### config.mk
export PLATFORM = ihp-sg13g2
export DESIGN_NAME = run_fifo_reader
export DESIGN_NICKNAME = d
export VERILOG_FILES = /design/src/rtl/run_fifo_reader.sv
export SDC_FILE = /design/constraint.sdc
export NUM_CORES = 1
export LEC_CHECK = 0
export ABC_CLOCK_PERIOD_IN_PS = 1960
export BUFFER_PORTS_ARGS = -buffer_cell sg13g2_buf_2
export CAP_MARGIN = 20
export CORE_MARGIN = 25
export CORE_UTILIZATION = 40
export CTS_CLUSTER_SIZE = 7
export DETAILED_ROUTE_END_ITERATION = 16
export SYNTH_ARGS = -nofsm -noshare
export SYNTH_HDL_FRONTEND = slang
export SYNTH_SLANG_ARGS = --single-unit
### constraint.sdc
create_clock -name clk -period 1.96 [get_ports clk]
set_clock_uncertainty 0.2 [all_clocks]
set_input_delay 0.098 -clock clk [delete_from_list [all_inputs] [get_ports clk]]
set_output_delay 0.098 -clock clk [all_outputs]
set_load 0.02 [all_outputs]
### src/rtl/run_fifo_reader.sv
// run_fifo_reader
// Pops 23-bit words from a run FIFO and turns them into pixel runs, line
// markers and frame markers.
//
// Word format:
//   bit22 = 0 : run, start column = [21:11], end column = [10:0]
//   bit22 = 1 : marker, payload [21:0] = 0 end-of-line, = 1 end-of-frame
//
// Ports:
//   clk, rst_n   - single rising-edge clock, asynchronous active-low reset
//   fifo_empty   - run FIFO empty flag
//   fifo_dout    - run FIFO read word, valid the cycle after fifo_rd_en
//   fifo_rd_en   - run FIFO pop strobe (one cycle, only in FETCH)
//   run_valid    - decoded run available, held until run_ready
//   run_ready    - consumer accepts run
//   run_start    - first pixel column of run
//   run_end      - last pixel column of run
//   run_row      - row index of run
//   line_done    - one-cycle pulse per end-of-line marker
//   frame_done   - one-cycle pulse per end-of-frame marker
//   frame_runs   - runs emitted in the last completed frame
//   bad_word     - one-cycle pulse when a word is discarded
module run_fifo_reader #(
  parameter int unsigned ROW_BITS = 10,
  parameter int unsigned CNT_BITS = 16
) (
  input  logic                clk,
  input  logic                rst_n,
  input  logic                fifo_empty,
  input  logic [22:0]         fifo_dout,
  output logic                fifo_rd_en,
  output logic                run_valid,
  input  logic                run_ready,
  output logic [10:0]         run_start,
  output logic [10:0]         run_end,
  output logic [ROW_BITS-1:0] run_row,
  output logic                line_done,
  output logic                frame_done,
  output logic [CNT_BITS-1:0] frame_runs,
  output logic                bad_word
);

  typedef enum logic [1:0] {
    IDLE   = 2'd0,
    FETCH  = 2'd1,
    DECODE = 2'd2,
    EMIT   = 2'd3
  } state_e;

  localparam logic [ROW_BITS-1:0] ROW_MAX = '1;
  localparam logic [CNT_BITS-1:0] CNT_MAX = '1;

  state_e              state_q, state_d;
  logic [10:0]         run_start_q, run_start_d;
  logic [10:0]         run_end_q, run_end_d;
  logic [ROW_BITS-1:0] run_row_q, run_row_d;
  logic [ROW_BITS-1:0] row_q, row_d;
  logic [CNT_BITS-1:0] run_cnt_q, run_cnt_d;
  logic [CNT_BITS-1:0] frame_runs_q, frame_runs_d;
  logic                line_done_q, line_done_d;
  logic                frame_done_q, frame_done_d;
  logic                bad_word_q, bad_word_d;

  // Field views of the word currently presented by the FIFO.
  logic        wordIsMarker;
  logic [10:0] wordStart;
  logic [10:0] wordEnd;
  logic [21:0] wordPayload;

  assign wordIsMarker = fifo_dout[22];
  assign wordStart    = fifo_dout[21:11];
  assign wordEnd      = fifo_dout[10:0];
  assign wordPayload  = fifo_dout[21:0];

  // Next-state and output logic. The word popped in FETCH is only valid
  // during DECODE, so it is classified and captured in that one cycle. The
  // marker/bad pulses are registered, which makes them appear on the cycle
  // after DECODE and keeps them exactly one cycle wide. A run moves to EMIT
  // and holds its fields until the consumer takes it; nothing is popped
  // while a run is outstanding.
  always_comb begin
    state_d      = state_q;
    run_start_d  = run_start_q;
    run_end_d    = run_end_q;
    run_row_d    = run_row_q;
    row_d        = row_q;
    run_cnt_d    = run_cnt_q;
    frame_runs_d = frame_runs_q;
    line_done_d  = 1'b0;
    frame_done_d = 1'b0;
    bad_word_d   = 1'b0;
    fifo_rd_en   = 1'b0;

    case (state_q)
      IDLE: begin
        if (!fifo_empty) begin
          state_d = FETCH;
        end
      end

      FETCH: begin
        // Guard against a FIFO that drained externally since IDLE.
        if (fifo_empty) begin
          state_d = IDLE;
        end else begin
          fifo_rd_en = 1'b1;
          state_d    = DECODE;
        end
      end

      DECODE: begin
        state_d = IDLE;
        if (!wordIsMarker) begin
          if (wordStart <= wordEnd) begin
            run_start_d = wordStart;
            run_end_d   = wordEnd;
            run_row_d   = row_q;
            state_d     = EMIT;
          end else begin
            bad_word_d = 1'b1;
          end
        end else if (wordPayload == 22'd0) begin
          line_done_d = 1'b1;
          if (row_q != ROW_MAX) begin
            row_d = row_q + ROW_BITS'(1);
          end
        end else if (wordPayload == 22'd1) begin
          frame_done_d = 1'b1;
          frame_runs_d = run_cnt_q;
          run_cnt_d    = '0;
          row_d        = '0;
        end else begin
          bad_word_d = 1'b1;
        end
      end

      EMIT: begin
        if (run_ready) begin
          if (run_cnt_q != CNT_MAX) begin
            run_cnt_d = run_cnt_q + CNT_BITS'(1);
          end
          state_d = IDLE;
        end
      end

      default: begin
        state_d = IDLE;
      end
    endcase
  end

  // State and datapath registers. Reset drops any popped or pending word
  // by returning to IDLE and clearing every visible output.
  always_ff @(posedge clk or negedge rst_n) begin
    if (!rst_n) begin
      state_q      <= IDLE;
      run_start_q  <= '0;
      run_end_q    <= '0;
      run_row_q    <= '0;
      row_q        <= '0;
      run_cnt_q    <= '0;
      frame_runs_q <= '0;
      line_done_q  <= 1'b0;
      frame_done_q <= 1'b0;
      bad_word_q   <= 1'b0;
    end else begin
      state_q      <= state_d;
      run_start_q  <= run_start_d;
      run_end_q    <= run_end_d;
      run_row_q    <= run_row_d;
      row_q        <= row_d;
      run_cnt_q    <= run_cnt_d;
      frame_runs_q <= frame_runs_d;
      line_done_q  <= line_done_d;
      frame_done_q <= frame_done_d;
      bad_word_q   <= bad_word_d;
    end
  end

  // run_valid comes straight from the state so it falls as soon as reset
  // forces IDLE, without waiting for a clock.
  assign run_valid  = (state_q == EMIT);
  assign run_start  = run_start_q;
  assign run_end    = run_end_q;
  assign run_row    = run_row_q;
  assign line_done  = line_done_q;
  assign frame_done = frame_done_q;
  assign bad_word   = bad_word_q;
  assign frame_runs = frame_runs_q;

endmodule

### ihp-sg13g2_excerpts/config.mk
# Excerpt of ihp-sg13g2/config.mk
# The design's config.mk overrides what is set with ?=.
export DONT_USE_CELLS += \
sg13g2_lgcp_1 \
sg13g2_sighold \
sg13g2_slgcp_1 \
sg13g2_dfrbp_2
export IO_PLACER_V ?= Metal2
export IO_PLACER_H ?= Metal3
export CORE_MARGIN ?= 17.5
export PLACE_DENSITY ?= 0.65
export MIN_ROUTING_LAYER    ?= Metal2
export MAX_ROUTING_LAYER    ?= Metal5
### ihp-sg13g2_excerpts/tech.lef
# Excerpt of ihp-sg13g2/lef/sg13g2_tech.lef
LAYER Metal1
  TYPE ROUTING ;
  DIRECTION HORIZONTAL ;
  PITCH 0.42 ;
  WIDTH 0.16 ;
END Metal1
LAYER Metal2
  TYPE ROUTING ;
  DIRECTION VERTICAL ;
  PITCH 0.48 ;
  WIDTH 0.20 ;
END Metal2
LAYER Metal3
  TYPE ROUTING ;
  DIRECTION HORIZONTAL ;
  PITCH 0.42 ;
  WIDTH 0.20 ;
END Metal3
LAYER Metal4
  TYPE ROUTING ;
  DIRECTION VERTICAL ;
  PITCH 0.48 ;
  WIDTH 0.20 ;
END Metal4
LAYER Metal5
  TYPE ROUTING ;
  DIRECTION HORIZONTAL ;
  PITCH 0.42 ;
  WIDTH 0.20 ;
END Metal5
# Excerpt of ihp-sg13g2/lef/sg13g2_stdcell.lef
SITE CoreSite
  CLASS CORE ;
  SIZE 0.48 BY 3.78 ;
END CoreSite
### ihp-sg13g2_excerpts/setRC.tcl
# Excerpt of ihp-sg13g2/setRC.tcl
# Resistance in kohm and capacitance in pF, per um of wire. Final timing uses extracted values instead.
set_layer_rc -layer Metal2 -resistance 2.53519E-03 -capacitance 1.69121E-04
set_layer_rc -layer Metal3 -resistance 1.54329E-03 -capacitance 1.82832E-04
set_layer_rc -layer Metal4 -resistance 6.31424E-04 -capacitance 1.66454E-04
set_layer_rc -layer Metal5 -resistance 6.84051E-04 -capacitance 8.57431E-05
set_wire_rc -signal -resistance 2.07259E-03 -capacitance 1.73072E-04
set_wire_rc -clock -resistance 2.48603E-03 -capacitance 1.44812E-04
### ihp-sg13g2_excerpts/cells.lib
/* An excerpt, not the whole library; the values are those that the flow read. Cells: for some kinds
   of gate, the type with the most total area after synthesis (run 1). Some cells of the worst setup
   path after synthesis (run 1) are included. Some of that path's arcs have their delay table, with
   only the index points near the path's slews and loads. The other tables are samples, cut to their
   first index points. Everything else is left out. */
/* ihp-sg13g2/lib/sg13g2_stdcell_typ_1p20V_25C.lib */
library (sg13g2_stdcell_typ_1p20V_25C) {
  delay_model : table_lookup;
  capacitive_load_unit (1,pf);
  leakage_power_unit : "1pW";
  time_unit : "1ns";
  voltage_unit : "1V";
  nom_temperature : 25;
  nom_voltage : 1.2;
  operating_conditions (sg13g2_stdcell_typ_1p20V_25C) {
    process : 1;
    temperature : 25;
    voltage : 1.2;
  }
  power_lut_template (POWER_7x7ds1) {
    variable_1 : input_transition_time;
    variable_2 : total_output_net_capacitance;
  }
  lu_table_template (TIMING_DELAY_7x7ds1) {
    variable_1 : input_net_transition;
    variable_2 : total_output_net_capacitance;
  }
  power_lut_template (passive_POWER_7x1ds1) {
    variable_1 : input_transition_time;
  }
  cell (sg13g2_a21oi_1) {
    area : 9.072;
    pin (Y) {
      direction : "output";
      function : "!((A1*A2)+B1)";
      timing () {
        related_pin : "A1";
        timing_sense : negative_unate;
        timing_type : combinational;
        cell_fall (TIMING_DELAY_7x7ds1) {
          index_1 ("0.0186, 0.0966");
          index_2 ("0.001, 0.0234");
          values ( \
            "0.0394872, 0.134277", \
            "0.0686326, 0.176287" \
          );
        }
      }
    }
    pin (A1) {
      direction : "input";
      capacitance : 0.00301392;
      rise_capacitance : 0.00298592;
      fall_capacitance : 0.00304192;
    }
    pin (A2) {
      direction : "input";
      capacitance : 0.00304949;
      rise_capacitance : 0.00309582;
      fall_capacitance : 0.00300316;
    }
    pin (B1) {
      direction : "input";
      capacitance : 0.00287829;
      rise_capacitance : 0.0029488;
      fall_capacitance : 0.00280779;
    }
  }
  cell (sg13g2_and4_1) {
    area : 14.5152;
    pin (X) {
      direction : "output";
      function : "(A*B*C*D)";
      timing () {
        related_pin : "C";
        timing_sense : positive_unate;
        timing_type : combinational;
        cell_rise (TIMING_DELAY_7x7ds1) {
          index_1 ("0.0186, 0.0966, 0.174");
          index_2 ("0.001, 0.0234, 0.039");
          values ( \
            "0.135677, 0.218892, 0.264012", \
            "0.163985, 0.247489, 0.292928", \
            "0.185561, 0.270213, 0.315775" \
          );
        }
      }
    }
    pin (A) {
      direction : "input";
      capacitance : 0.00236977;
      rise_capacitance : 0.0023564;
      fall_capacitance : 0.00238314;
    }
    pin (B) {
      direction : "input";
      capacitance : 0.00249579;
      rise_capacitance : 0.00253026;
      fall_capacitance : 0.00246131;
    }
    pin (C) {
      direction : "input";
      capacitance : 0.00249119;
      rise_capacitance : 0.00253497;
      fall_capacitance : 0.00244741;
    }
    pin (D) {
      direction : "input";
      capacitance : 0.00249915;
      rise_capacitance : 0.00255237;
      fall_capacitance : 0.00244592;
    }
  }
  cell (sg13g2_buf_2) {
    area : 9.072;
    pin (X) {
      direction : "output";
      function : "A";
      timing () {
        related_pin : "A";
        timing_sense : positive_unate;
        timing_type : combinational;
        cell_fall (TIMING_DELAY_7x7ds1) {
          index_1 ("0.0186, 0.0966, 0.174");
          index_2 ("0.001, 0.0468");
          values ( \
            "0.0610477, 0.122568", \
            "0.0973287, 0.160149", \
            "0.121182, 0.185907" \
          );
        }
      }
    }
    pin (A) {
      direction : "input";
      capacitance : 0.00261926;
      rise_capacitance : 0.002663;
      fall_capacitance : 0.00257552;
    }
  }
  cell (sg13g2_dfrbpq_1) {
    area : 48.9888;
    cell_leakage_power : 510.516;
    pin (Q) {
      direction : "output";
      function : "IQ";
      timing () {
        related_pin : "CLK";
        timing_sense : non_unate;
        timing_type : rising_edge;
        cell_rise (TIMING_DELAY_7x7ds1) {
          index_1 ("0.0186, 0.0966, 0.174");
          index_2 ("0.001, 0.0234, 0.039, 0.0648");
          values ( \
            "0.156312, 0.221556, 0.264872, 0.336742", \
            "0.193883, 0.259702, 0.303134, 0.374646", \
            "0.219552, 0.28525, 0.328671, 0.400172" \
          );
        }
      }
    }
    pin (CLK) {
      direction : "input";
      capacitance : 0.00276968;
      rise_capacitance : 0.00296935;
      fall_capacitance : 0.00253673;
      internal_power () {
        rise_power (passive_POWER_7x1ds1) {
          index_1 ("0.0186, 0.0966");
          values ( \
            "0.0110468, 0.0106605" \
          );
        }
      }
    }
    pin (D) {
      direction : "input";
      capacitance : 0.00141962;
      rise_capacitance : 0.00140953;
      fall_capacitance : 0.00142972;
    }
    pin (RESET_B) {
      direction : "input";
      capacitance : 0.00508666;
      rise_capacitance : 0.00509659;
      fall_capacitance : 0.00507838;
    }
    ff (IQ,IQN) {
      clear : "RESET_B'";
      clocked_on : "CLK";
      next_state : "D";
    }
  }
  cell (sg13g2_mux2_1) {
    area : 18.144;
    cell_leakage_power : 246.339;
    pin (X) {
      direction : "output";
      function : "(!S*A0)+(S*A1)";
      internal_power () {
        related_pin : "S";
        rise_power (POWER_7x7ds1) {
          index_1 ("0.0186, 0.0966, 0.174");
          index_2 ("0.001, 0.0234, 0.039");
          values ( \
            "0.00907677, 0.00945737, 0.00948487", \
            "0.00898543, 0.00934673, 0.00940513", \
            "0.00895423, 0.00924473, 0.00930633" \
          );
        }
      }
    }
    pin (A0) {
      direction : "input";
      capacitance : 0.00278055;
      rise_capacitance : 0.00282301;
      fall_capacitance : 0.00273808;
    }
    pin (A1) {
      direction : "input";
      capacitance : 0.00288461;
      rise_capacitance : 0.0029269;
      fall_capacitance : 0.00284232;
    }
    pin (S) {
      direction : "input";
      capacitance : 0.00505031;
      rise_capacitance : 0.00509659;
      fall_capacitance : 0.00500403;
    }
  }
  cell (sg13g2_o21ai_1) {
    area : 9.072;
    cell_leakage_power : 126.64;
    pin (Y) {
      direction : "output";
      function : "!((A1+A2)*B1)";
    }
    pin (A1) {
      direction : "input";
      capacitance : 0.00337155;
      rise_capacitance : 0.00346418;
      fall_capacitance : 0.00327892;
    }
    pin (A2) {
      direction : "input";
      capacitance : 0.0033406;
      rise_capacitance : 0.00352754;
      fall_capacitance : 0.00315366;
    }
    pin (B1) {
      direction : "input";
      capacitance : 0.00320963;
      rise_capacitance : 0.00329962;
      fall_capacitance : 0.00311964;
    }
  }
}
==> The excerpt's cells in the synthesized netlist (run 1) <==
{ "synth_cells_by_type": {"columns": ["lib_cell", "count", "total_area_um2"], "rows": [
  ["dfrbpq_1", 79, 3870.1],
  ["mux2_1", 50, 907.2],
  ["o21ai_1", 35, 317.5],
  ["a21oi_1", 13, 117.9],
  ["and4_1", 5, 72.6],
  ["buf_2", 1, 9.1],
  ["other types (27)", 146, 1507.7],
  ["all cells", 329, 6802.1]
]} }

==> Cell delays on the worst setup path before layout (run 1) <==
No wires, ideal clock.
{ "synth_path_start": {"kind": "register to register", "launch_clk_at_ns": 0.0000} }
{ "synth_arcs": {"columns": ["lib_cell", "pins", "edges", "input_slew_ns", "fanout", "load_cap_pF", "cell_delay_ns", "t_out_ns"], "rows": [
  ["dfrbpq_1", "CLK->Q", "rise->rise", 0.0000, 8, 0.0236, 0.2130, 0.2130],
  ["and3_1", "A->X", "rise->rise", 0.1039, 5, 0.0136, 0.1667, 0.3797],
  ["and4_1", "C->X", "rise->rise", 0.0734, 5, 0.0136, 0.2024, 0.5821],
  ["and4_1", "C->X", "rise->rise", 0.0795, 4, 0.0118, 0.1979, 0.7800],
  ["a21oi_1", "A1->Y", "rise->fall", 0.0726, 4, 0.0131, 0.1158, 0.8958],
  ["buf_2", "A->X", "fall->fall", 0.1002, 10, 0.0282, 0.1358, 1.0316],
  ["and2_1", "B->X", "fall->fall", 0.0568, 2, 0.0057, 0.0911, 1.1227],
  ["a21oi_1", "A2->Y", "fall->rise", 0.0300, 1, 0.0030, 0.0708, 1.1936],
  ["nor2_1", "B->Y", "rise->fall", 0.0545, 1, 0.0014, 0.0329, 1.2265]
]} }
{ "synth_path_end": {"t_arrival_ns": 1.2265, "t_required_ns": 1.6354, "path_slack_ns": 0.4089} }

==> results of run 1 <==
## worst max path at each step
stage / start / endpoint / slack (ns) / cells past startpoint
CTS: fifo_dout[12] / run_row[4] / 0.12 / 11
global placement: fifo_dout[11] / run_start[4] / 0.15 / 10
detailed placement: fifo_dout[11] / run_start[1] / 0.14 / 10
finish: fifo_dout[12] / bad_word / 0.14 / 10
floorplan: run_cnt_q[0] / run_cnt_q[15] / 0.41 / 8
global route: fifo_dout[12] / run_row[1] / 0.01 / 11
## cell usage after synthesis
library cell | n | area [um2]
dfrbpq_1 | 79 | 3870
nand2_1 | 22 | 159.7
a21o_1 | 5 | 63.50
inv_1 | 13 | 70.76
xor2_1 | 5 | 72.58
nor3_2 | 1 | 16.33
and3_1 | 3 | 38.10
nand3b_1 | 1 | 12.70
buf_4 | 1 | 14.52
mux2_1 | 50 | 907.2
nand4_1 | 3 | 32.66
and2_1 | 12 | 108.9
buf_2 | 1 | 9.072
nor3_1 | 2 | 18.14
mux2_2 | 1 | 19.96
or2_1 | 1 | 9.072
nor4_2 | 3 | 65.32
or4_1 | 1 | 14.52
or3_1 | 1 | 12.70
buf_16 | 3 | 136.1
and4_1 | 5 | 72.58
nor2b_1 | 10 | 90.72
nand2b_1 | 10 | 90.72
nor4_1 | 2 | 21.77
nor2_1 | 24 | 174.2
a22oi_1 | 3 | 32.55
nand3_1 | 9 | 81.65
buf_1 | 2 | 14.52
o21ai_1 | 35 | 317.5
a21oi_1 | 13 | 117.9
nor2_2 | 2 | 21.77
a221oi_1 | 3 | 43.55
buf_8 | 3 | 70.76
## cells by family (layout without fill, tap and decap cells)
logic type | after synthesis | count (layout)
compound gates | 59 | 59
xor+xnor | 5 | 5
buf+inv | 23 | 171
flops | 79 | 79
mux | 51 | 51
simple gates | 112 | 112
## power groups by stage
stage | clock [uW] | sequential, uW | combinational, uW
3_3_place_gp | 0 | 2710 | 765
3_5_place_dp | 0 | 2700 | 778
6_report | 1020 | 2680 | 792
2_1_floorplan | 0 | 2820 | 334
5_1_grt | 1110 | 2710 | 869
4_1_cts | 1060 | 2690 | 809
## critical path, stage by stage
cell           delay, ns
dlygate4sd3_1       0.37
buf_2               0.09
nand2b_1            0.10
a221oi_1            0.15
a22oi_1             0.10
a221oi_1            0.26
nor2_1              0.11
o21ai_1             0.11
a21oi_1             0.08
dlygate4sd3_1       0.38
## cell type report
type | count | share of cell area
flip-flops and latches | 79 | 0.4621
multi-input cells | 227 | 0.3124
repair buffers | 140 | 0.1696
clock buffers | 17 | 0.04679
inverters | 13 | 0.008449
clock inverters | 1 | 0.0006499
## timing repair
item,in CTS,in global routing
setup buffers,0,1
hold endpoints to repair,39,0
hold buffers,28,0
endpoints found under the setup margin,0,16
## cells in the final DEF (no fill, tap or decap), drive strengths merged
master       Yosys  layout
or4              1       1
nand2b          10      10
buf             10     129
inv             13      14
mux2            51      51
a21o             5       5
dlygate4sd3      0      28
nand4            3       3
and2            12      12
a21oi           13      13
nor3             3       3
or3              1       1
nor2b           10      10
xor2             5       5
or2              1       1
nand3            9       9
nor2            26      26
a221oi           3       3
dfrbpq          79      79
a22oi            3       3
nor4             5       5
and4             5       5
nand3b           1       1
and3             3       3
o21ai           35      35
nand2           22      22
## per-stage QoR
| step | instances | util |
|---|---|---|
| after floorplan | 329 | - |
| after detailed placement | 430 | 0.4511 |
| after global routing | 477 | 0.5028 |
| after CTS | 476 | 0.5024 |
| after global placement | 430 | 0.4511 |
| final | 477 | 0.5028 |
## flip-flops by register name (all words and copies together), names as in the netlist
| register | cells |
|---|---|
| bad_word | 1 |
| frame_done | 1 |
| frame_runs | 16 |
| line_done | 1 |
| row_q | 10 |
| run_cnt_q | 16 |
| run_end | 11 |
| run_row | 10 |
| run_start | 11 |
| state_q | 2 |
## routing by layer
layer | vias to the layer above | global-route usage | share of wire
Metal1 | 1514 | - | -
Metal2 | 1309 | 0.1289 | 0.50
Metal3 | 45 | 0.09307 | 0.48
Metal4 | 0 | 0.0008106 | 0.015
Metal5 | - | 0 | 0
==> metrics.md, run 1 <==
| Metric | Value |
|---|---|
| Status | `complete, but fails checks` |
| Failing checks | `fanout limit` |
| Initial Util | `0.4084` |
| Proportion of layout cells with a drive suffix above 1 | `0.2243` |
| VDD IR-drop max | `5276 uV` |
| Initial antenna violation count | `0` |
| Clock group share of total power | `0.227` |
| Register bit count reported by yosys | `79` |
| Complex-gate fraction of the synthesized area | `0.08454` |
| Routed len/inst | `27.34 um` |
| # rows | `34` |
| Worst Hold Slack | `about 0.096 ns` |
| Final Hold Fails | `0` |
| Post-layout power | `4496 uW` |
| Iteration-0 DRC Markers | `105` |
| Antenna fix cells | `0` |
| Synth Instances | `329` |
| Combinational power share | `0.176` |
| Reg-to-reg endpoint | `run_cnt_q[3]` |
| Depth of the most critical reg-to-reg path | `8` |
| Cell variety after synth | `33` |
| Int Power | `between 3000 and 4000 uW` |
| GRT Util Overall | `0.05476` |
| Net switching power figure | `a little over 900 uW` |
| DIE AREA | `between 30000 and 40000 um2` |
| Chip width | `~180 um` |
| Later-pin clock latency in the skew report | `approximately 0.33 ns` |
| Critical path launch point type | `primary input` |
| Antenna viol nets, final | `0` |
| Clk root buf | `buf_4` |
| Mux contribution to synthesized area | `0.1363` |
| Crit-path max FO | `4` |
| Remaining DRCs | `0` |
| RD Place Congestion | `approximately 0.53` |
| Vias in the first global route | `3045` |
| Mapped cell area | `between 6000 and 7000 um2` |
| Sequential share of power | `0.597` |
| Grt total ovfl | `0` |
| Port bufs | `about 80` |
| FILL cells | `922` |
| TritonCTS Sinks | `approximately 80` |
| CTS tree | `done` |
| HP Start | `run_cnt_q[15]` |
| Cell Area, Placed | `7513 um2` |
| Max Slew Vio Count | `0` |
| Finished Cell Area | `around 8400 um2` |
| MaxCap Viol Count | `0` |
| Pwr/cell area | `536.8 nW/um2` |
| Largest net degree at the start of global routing | `17` |
| Post-Syn Nets | `~360` |
| Xor-xnor portion of the synthesized cell area | `0.01067` |
| Yosys warning total | `1` |
| Area occupied by multi-input gates | `2616 um2` |
| Seq/Total Area, Yosys | `0.5690` |
| Unrepaired setup endpoints after global routing | `false` |
| Main combinational cell family by area after synthesis | `simple AND/OR/NAND/NOR gates` |
| Net Sw Frac | `0.2056` |
| Bufs on Longest Clock Path | `2` |
| Metal4 WL | `roughly 200 um` |
| Via/cell ratio | `between 6 and 7` |
| CTS-repair resized insts | `0` |
| Post-Syn Area per Cell | `between 20 and 25 um2` |
| Crit path capture type | `flip-flop` |
| Post-DP HPWL | `10.10 mm` |
| CTS buffer count | `17` |
| Area growth from synthesis to layout | `23.13%` |
| CP arrival | `1.83 ns` |
| Max-fanout violation count | `1` |
| Clock transition at path regs | `roughly 0.030 ns` |
| Kind of critical path | `primary input to flip-flop` |
| Metal2 WL | `6.540 mm` |
| Crit path time final | `1.821 ns` |
| # IOs | `80` |
| H-tree depth | `4` |
| Ratio of final minimum period to clock period | `0.9288` |
| DR WL Metal3 | `6.302 mm` |
| Flop-to-flop setup slack | `0.20 ns` |
| Die Ht | `180.4 um` |
| Leak | `0.5756 uW` |
| Wirelength, routed | `13.04 mm` |
| R2R Path Start | `run_cnt_q[0]` |
| Worst Hold Path EP | `run_cnt_q[15]` |
| Max Clock Freq | `549.3 MHz` |
| Hold Crit Depth | `2` |
| Storage element area | `3870 um2` |
| Vias | `2868` |
| Worst-Margin Slew | `between 0.2 and 0.25 ns` |
| Final setup fails | `0` |
| N_taps | `0` |
| Post-Place Worst Slack | `0.1375 ns` |
| Max-slew headroom | `0.9019` |
| Setup TNS | `0 ns` |
| Setup ws final | `0.1395 ns` |
| Core area | `16660 um2` |
| Simple-gate share of the synthesized area | `0.1531` |
| WP data required | `1.97 ns` |
| Pre-antenna DRT Iters | `4` |
| First-pass GRT wire length | `20.49 mm` |
| Type of the most critical hold path | `flip-flop to flip-flop` |
| NumNets Final | `505` |
(Power assumes the default switching activity.)
==> inputs of run 2 (changes only) <==
Settings changed: CORE_UTILIZATION 40 to 55, PLACE_DENSITY from default to 0.81.
==> metrics.md, run 2 (same netlist as run 1, synthesis figures left out) <==
| Metric | Value |
|---|---|
| Status | `complete, but fails checks` |
| Failing checks | `fanout limit` |
| Iteration-0 DRC Markers | `192 (+83%)` |
| Wirelength, routed | `13.62 mm (+4.4%)` |
| Metal4 WL | `484 um (+150%)` |
| TritonCTS Sinks | `79 (unchanged)` |
| Antenna viol nets, final | `0 (unchanged)` |
| NumNets Final | `500 (-0.99%)` |
| DIE AREA | `25990 um2 (-20%)` |
| Max Slew Vio Count | `0 (unchanged)` |
| Net switching power figure | `949.1 uW (+2.7%)` |
| Worst-Margin Slew | `0.2841 ns (+0.03823 ns)` |
| Vias | `2892 (+0.84%)` |
| # IOs | `80 (unchanged)` |
| Clock group share of total power | `0.224 (-0.003)` |
| Crit-path max FO | `4 (unchanged)` |
| Area growth from synthesis to layout | `22.62%` |
| Proportion of layout cells with a drive suffix above 1 | `0.2267 (+0.002376)` |
| Crit path capture type | `flip-flop` |
| Kind of critical path | `primary input to flip-flop` |
| FILL cells | `532 (-42%)` |
| Clk root buf | `buf_4` |
| Max-fanout violation count | `1 (unchanged)` |
| Combinational power share | `0.179 (+0.003)` |
| Initial antenna violation count | `0 (unchanged)` |
| # rows | `29 (-15%)` |
| Initial Util | `0.5621 (+0.1537)` |
| Core area | `12100 um2 (-27%)` |
| Post-DP HPWL | `10.16 mm (+0.64%)` |
| Post-layout power | `4520 uW (+0.53%)` |
| CP arrival | `1.90 ns (+0.07 ns)` |
| Routed len/inst | `28.85 um (+5.6%)` |
| Max-slew headroom | `0.8867 (-0.01525)` |
| Vias in the first global route | `2983 (-2.0%)` |
| Sequential share of power | `0.596 (about the same)` |
| CTS tree | `done` |
| Final Hold Fails | `0 (unchanged)` |
| Largest net degree at the start of global routing | `17 (unchanged)` |
| Most frequent cells in the layout | `buf_2, dfrbpq_1, mux2_1` |
| Worst Hold Slack | `0.009688 ns (-0.08613 ns)` |
| Critical path launch point type | `primary input` |
| First-pass GRT wire length | `21.13 mm (+3.1%)` |
| H-tree depth | `4 (unchanged)` |
| DR WL Metal3 | `5.753 mm (-8.7%)` |
| Chip width | `161.2 um (-11%)` |
| Int Power | `3570 uW (about the same)` |
| Cells after DPL | `425 (-1.2%)` |
| Max Clock Freq | `530.7 MHz (-3.4%)` |
| Grt total ovfl | `0 (unchanged)` |
| Remaining DRCs | `0 (unchanged)` |
| MaxCap Viol Count | `0 (unchanged)` |
| GRT Util Overall | `0.07339 (+0.01863)` |
| Via/cell ratio | `6.127 (+1.9%)` |
| Clock transition at path regs | `0.03 ns (about the same)` |
| Unrepaired setup endpoints after global routing | `false` |
| Net Sw Frac | `0.2100 (+0.004399)` |
| CTS buffer count | `17 (unchanged)` |
| Later-pin clock latency in the skew report | `0.33 ns (about the same)` |
| Final core occ | `0.6892 (+0.1864)` |
| Slowest cell on the critical path | `dlygate4sd3_1` |
| RD Place Congestion | `0.5581 (+5.2%)` |
| Final setup fails | `0 (unchanged)` |
| Bufs on Longest Clock Path | `2 (unchanged)` |
| Commonest non-fill, non-tap cell in the layout | `buf_2` |
| N_taps | `0 (unchanged)` |
| Type of the most critical hold path | `primary input to flip-flop` |
| Leak | `0.2994 uW (-48%)` |
| Port bufs | `79 (unchanged)` |
| Pre-antenna DRT Iters | `4 (unchanged)` |
| Cell Count, Final, Fillers Out | `472 (-1.0%)` |
| Crit path time final | `1.884 ns (+0.06368 ns)` |
| Antenna fix cells | `0 (unchanged)` |
| Metal2 WL | `7.381 mm (+13%)` |
| VDD IR-drop max | `5083 uV (-3.7%)` |
| Ratio of final minimum period to clock period | `0.9613 (+0.03249)` |
| Cells along the critical path | `dlygate4sd3_1 > buf_2 > nand2b_1 > a221oi_1 > a22oi_1 > a221oi_1 > buf_1 > o21ai_1 > o21ai_1 > a21oi_1 > dlygate4sd3_1` |
| Critical path's largest stage delay | `0.38 ns (about the same)` |
| WP data required | `1.98 ns (about the same)` |
| Pwr/cell area | `541.9 nW/um2 (+0.94%)` |
| Die Ht | `161.2 um (-11%)` |
==> run 2: path summary, 6_finish.rpt <==
check | slack (ns) | start | to | depth (start not counted)
max | 0.08 | fifo_dout[1] | bad_word | 11
min | 0.01 | fifo_dout[17] | row_q[7] | 5
max reg2reg | 0.14 | run_cnt_q[0] | run_cnt_q[10] | 7
min reg2reg | 0.11 | run_cnt_q[11] | run_cnt_q[11] | 1
max in group asynchronous | 0.85 | rst_n | run_end[4] | 4
min in group asynchronous | 0.15 | rst_n | frame_runs[7] | 2
==> run 2: final cells by class <==
cell class	instances	area (um2)	area share
sequential	79	3870	0.4640
multi-input combinational	227	2620	0.3141
timing repair buffer	135	1383	0.1658
clock buffer	17	391.9	0.04699
inverter	13	70.76	0.008484
clock inverter	1	5.443	0.0006526
==> run 2: metrics by stage <==
stage / worst slack (ns) / instance area (um2) / setup TNS [ns]
after global placement: 0.1468 / 7474 / 0
after CTS: 0.009438 / 8328 / 0
after detailed placement: -0.01394 / 7474 / -0.04098
after floorplan: 0.4089 / 6802 / 0
final: 0.07579 / 8341 / 0
after global routing: 0.003288 / 8341 / 0
==> run 2: power groups by stage <==
stage               combinational (uW)  sequential [uW]  clock, uW
floorplan                          334             2820          0
global placement                   746             2700          0
detailed placement                 771             2700          0
CTS                                804             2690       1040
global route                       870             2720       1110
finish                             811             2700       1010
==> run 2: routing by layer <==
metal,part of all wire,vias up,GRT usage
Metal5,0,-,0
Metal4,0.036,0,0
Metal3,0.42,81,0.1089
Metal2,0.54,1304,0.1945
Metal1,-,1507,-
==> run 2: worst max-delay path: cells and delay by family <==
| family | cells | cell delay (ns) |
|---|---|---|
| compound gates | 6 | 0.72 |
| simple gates | 1 | 0.11 |
| buf+inv | 4 | 0.97 |
==> run 2: timing repair <==
item	4_1_cts	5_1_grt
hold buffers	28	0
hold endpoints to repair	40	0
setup buffers	0	1
setup endpoints to repair	0	30
gates resized for setup	0	2
==> inputs of run 3 (changes only) <==
Settings changed: BUFFER_PORTS_ARGS -buffer_cell sg13g2_buf_2 to default, CORE_UTILIZATION 55 to 60, DONT_BUFFER_PORTS from default to 1, PLACE_DENSITY 0.81 to 0.8.
==> metrics.md, run 3 (same netlist as run 1, synthesis figures left out) <==
| Metric | Value |
|---|---|
| Pwr/cell area | `568.4 nW/um2 (+4.9%)` |
| Via/cell ratio | `6.932 (+13%)` |
| Initial antenna violation count | `0 (unchanged)` |
| Crit-path max FO | `8 (+4)` |
| # IOs | `80 (unchanged)` |
| Kind of critical path | `primary input to flip-flop` |
| Worst Hold Slack | `0.001069 ns (-0.008619 ns)` |
| DR WL Metal3 | `5.827 mm (+1.3%)` |
| WP data required | `1.98 ns (about the same)` |
| HP Start | `fifo_dout[7]` |
| CTS tree | `done` |
| Critical path launch point type | `primary input` |
| R2R Path Start | `state_q[0]` |
| Antenna viol nets, final | `0 (unchanged)` |
| GRT Util Overall | `0.07557 (+0.002178)` |
| # rows | `27 (-6.9%)` |
| Most frequent cells in the layout | `dfrbpq_1, mux2_1, o21ai_1` |
| Post-DP HPWL | `8.730 mm (-14%)` |
| Worst-Margin Slew | `0.2484 ns (-0.03572 ns)` |
| Metal2 WL | `6.928 mm (-6.1%)` |
| Type of the most critical hold path | `primary input to flip-flop` |
| CTS buffer count | `17 (unchanged)` |
| Crit path capture type | `flip-flop` |
| Max-fanout violation count | `2 (+1)` |
| Depth of the most critical reg-to-reg path | `8 (+1)` |
| TritonCTS Sinks | `79 (unchanged)` |
| Area growth from synthesis to layout | `12.86%` |
| Core area | `10780 um2 (-11%)` |
| MaxCap Viol Count | `0 (unchanged)` |
| Metal4 WL | `273 um (-44%)` |
| Clock transition at path regs | `0.04 ns (about the same)` |
| Pre-antenna DRT Iters | `4 (unchanged)` |
| Max Slew Vio Count | `0 (unchanged)` |
| RD Place Congestion | `0.5371 (-3.8%)` |
| Iteration-0 DRC Markers | `326 (+70%)` |
| Grt total ovfl | `0 (unchanged)` |
| Chip width | `156.5 um (-2.9%)` |
| Leak | `0.2577 uW (-14%)` |
| Flop-to-flop setup slack | `0.14 ns (about the same)` |
| DIE AREA | `24480 um2 (-5.8%)` |
| Die Ht | `156.5 um (-2.9%)` |
| Wirelength, routed | `13.03 mm (-4.3%)` |
| CP arrival | `1.92 ns (+0.02 ns)` |
| Later-pin clock latency in the skew report | `0.34 ns (about the same)` |
| Remaining DRCs | `0 (unchanged)` |
| Max-slew headroom | `0.9009 (+0.01425)` |
| Bufs on Longest Clock Path | `2 (unchanged)` |
| Reg-to-reg endpoint | `run_end[8]` |
| First-pass GRT wire length | `20.22 mm (-4.3%)` |
| H-tree depth | `4 (unchanged)` |
| Clk root buf | `buf_4` |
| Final setup fails | `0 (unchanged)` |
| N_taps | `0 (unchanged)` |
| Final core occ | `0.7123 (+0.02309)` |
| Unrepaired setup endpoints after global routing | `true` |
| Antenna fix cells | `0 (unchanged)` |
| Area occupied by multi-input gates | `2633 um2 (+0.48%)` |
| Port bufs | `0 (-100%)` |
| Largest net degree at the start of global routing | `80 (+63)` |
| Status | `complete, but fails checks` |
| Worst Hold Path EP | `frame_runs[1]` |
| Routed len/inst | `33.93 um (+18%)` |
| Hold Crit Depth | `5 (unchanged)` |
| Max Clock Freq | `528.1 MHz (-0.50%)` |
| Storage element area | `3870 um2 (unchanged)` |
| NumNets Final | `412 (-18%)` |
| Ratio of final minimum period to clock period | `0.9662 (+0.004824)` |
| Failing checks | `fanout limit` |
| Vias in the first global route | `2732 (-8.4%)` |
| Vias | `2662 (-8.0%)` |
| FILL cells | `435 (-18%)` |
| Initial Util | `0.6311 (+0.06908)` |
| Final Hold Fails | `0 (unchanged)` |
| Commonest non-fill, non-tap cell in the layout | `dfrbpq_1` |
| VDD IR-drop max | `4650 uV (-8.5%)` |
| Crit path time final | `1.894 ns (+0.009456 ns)` |
| Proportion of layout cells with a drive suffix above 1 | `0.08333 (-0.1434)` |
run 3: power by group:
part | internal (uW) | switching (uW)
clock | 616 | 411
sequential | 2570 | 309
combinational | 264 | 192
total | 3450 | 912
run 3: worst max-delay path by stage:
stage,start,endpoint,depth (start not counted)
6_report,fifo_dout[7],run_end[8],10
5_1_grt,fifo_dout[7],run_end[8],10
4_1_cts,fifo_dout[7],run_end[8],10
3_5_place_dp,run_cnt_q[0],run_cnt_q[6],8
3_3_place_gp,run_cnt_q[0],run_cnt_q[3],8
2_1_floorplan,run_cnt_q[0],run_cnt_q[15],8
run 3: worst max-delay path: stages:
cell and delay [ns]:
dlygate4sd3_1 0.39, nand2b_1 0.07, nand4_1 0.13, a22oi_1 0.11
a221oi_1 0.14, o21ai_1 0.16, nor2b_2 0.17, buf_8 0.10
mux2_1 0.16, dlygate4sd3_1 0.38
run 3: cell type report:
cell class,count,share of cell area
flip-flops and latches,79,0.5041
clock inverters,1,0.0007091
repair buffers,47,0.09194
multi-input cells,227,0.3429
clock buffers,17,0.05105
inverters,13,0.009218
run 3: routing by layer:
metal	vias to the layer above	GRT usage	share of wire
Metal5	-	0	0
Metal4	0	0.001131	0.021
Metal3	69	0.1166	0.45
Metal2	1262	0.1934	0.53
Metal1	1331	-	-
run 3: timing repair:
action / in CTS / in global routing
hold buffers: 31 / 2
setup buffers: 0 / 2
endpoints found under the hold margin: 129 / 79
gates resized for setup: 0 / 3
setup endpoints to repair: 0 / 19
run 3: metrics by stage:
step | setup slack, ns | setup TNS [ns] | power, uW | cells | area [um2]
after floorplan | 0.4089 | 0 | 3153 | 329 | 6802
after global placement | 0.1387 | 0 | 3241 | 331 | 6681
after detailed placement | 0.1088 | 0 | 3259 | 331 | 6681
after CTS | 0.03953 | 0 | 4328 | 380 | 7584
after global routing | -0.04487 | -0.04487 | 4514 | 384 | 7677
final | 0.06633 | 0 | 4363 | 384 | 7677
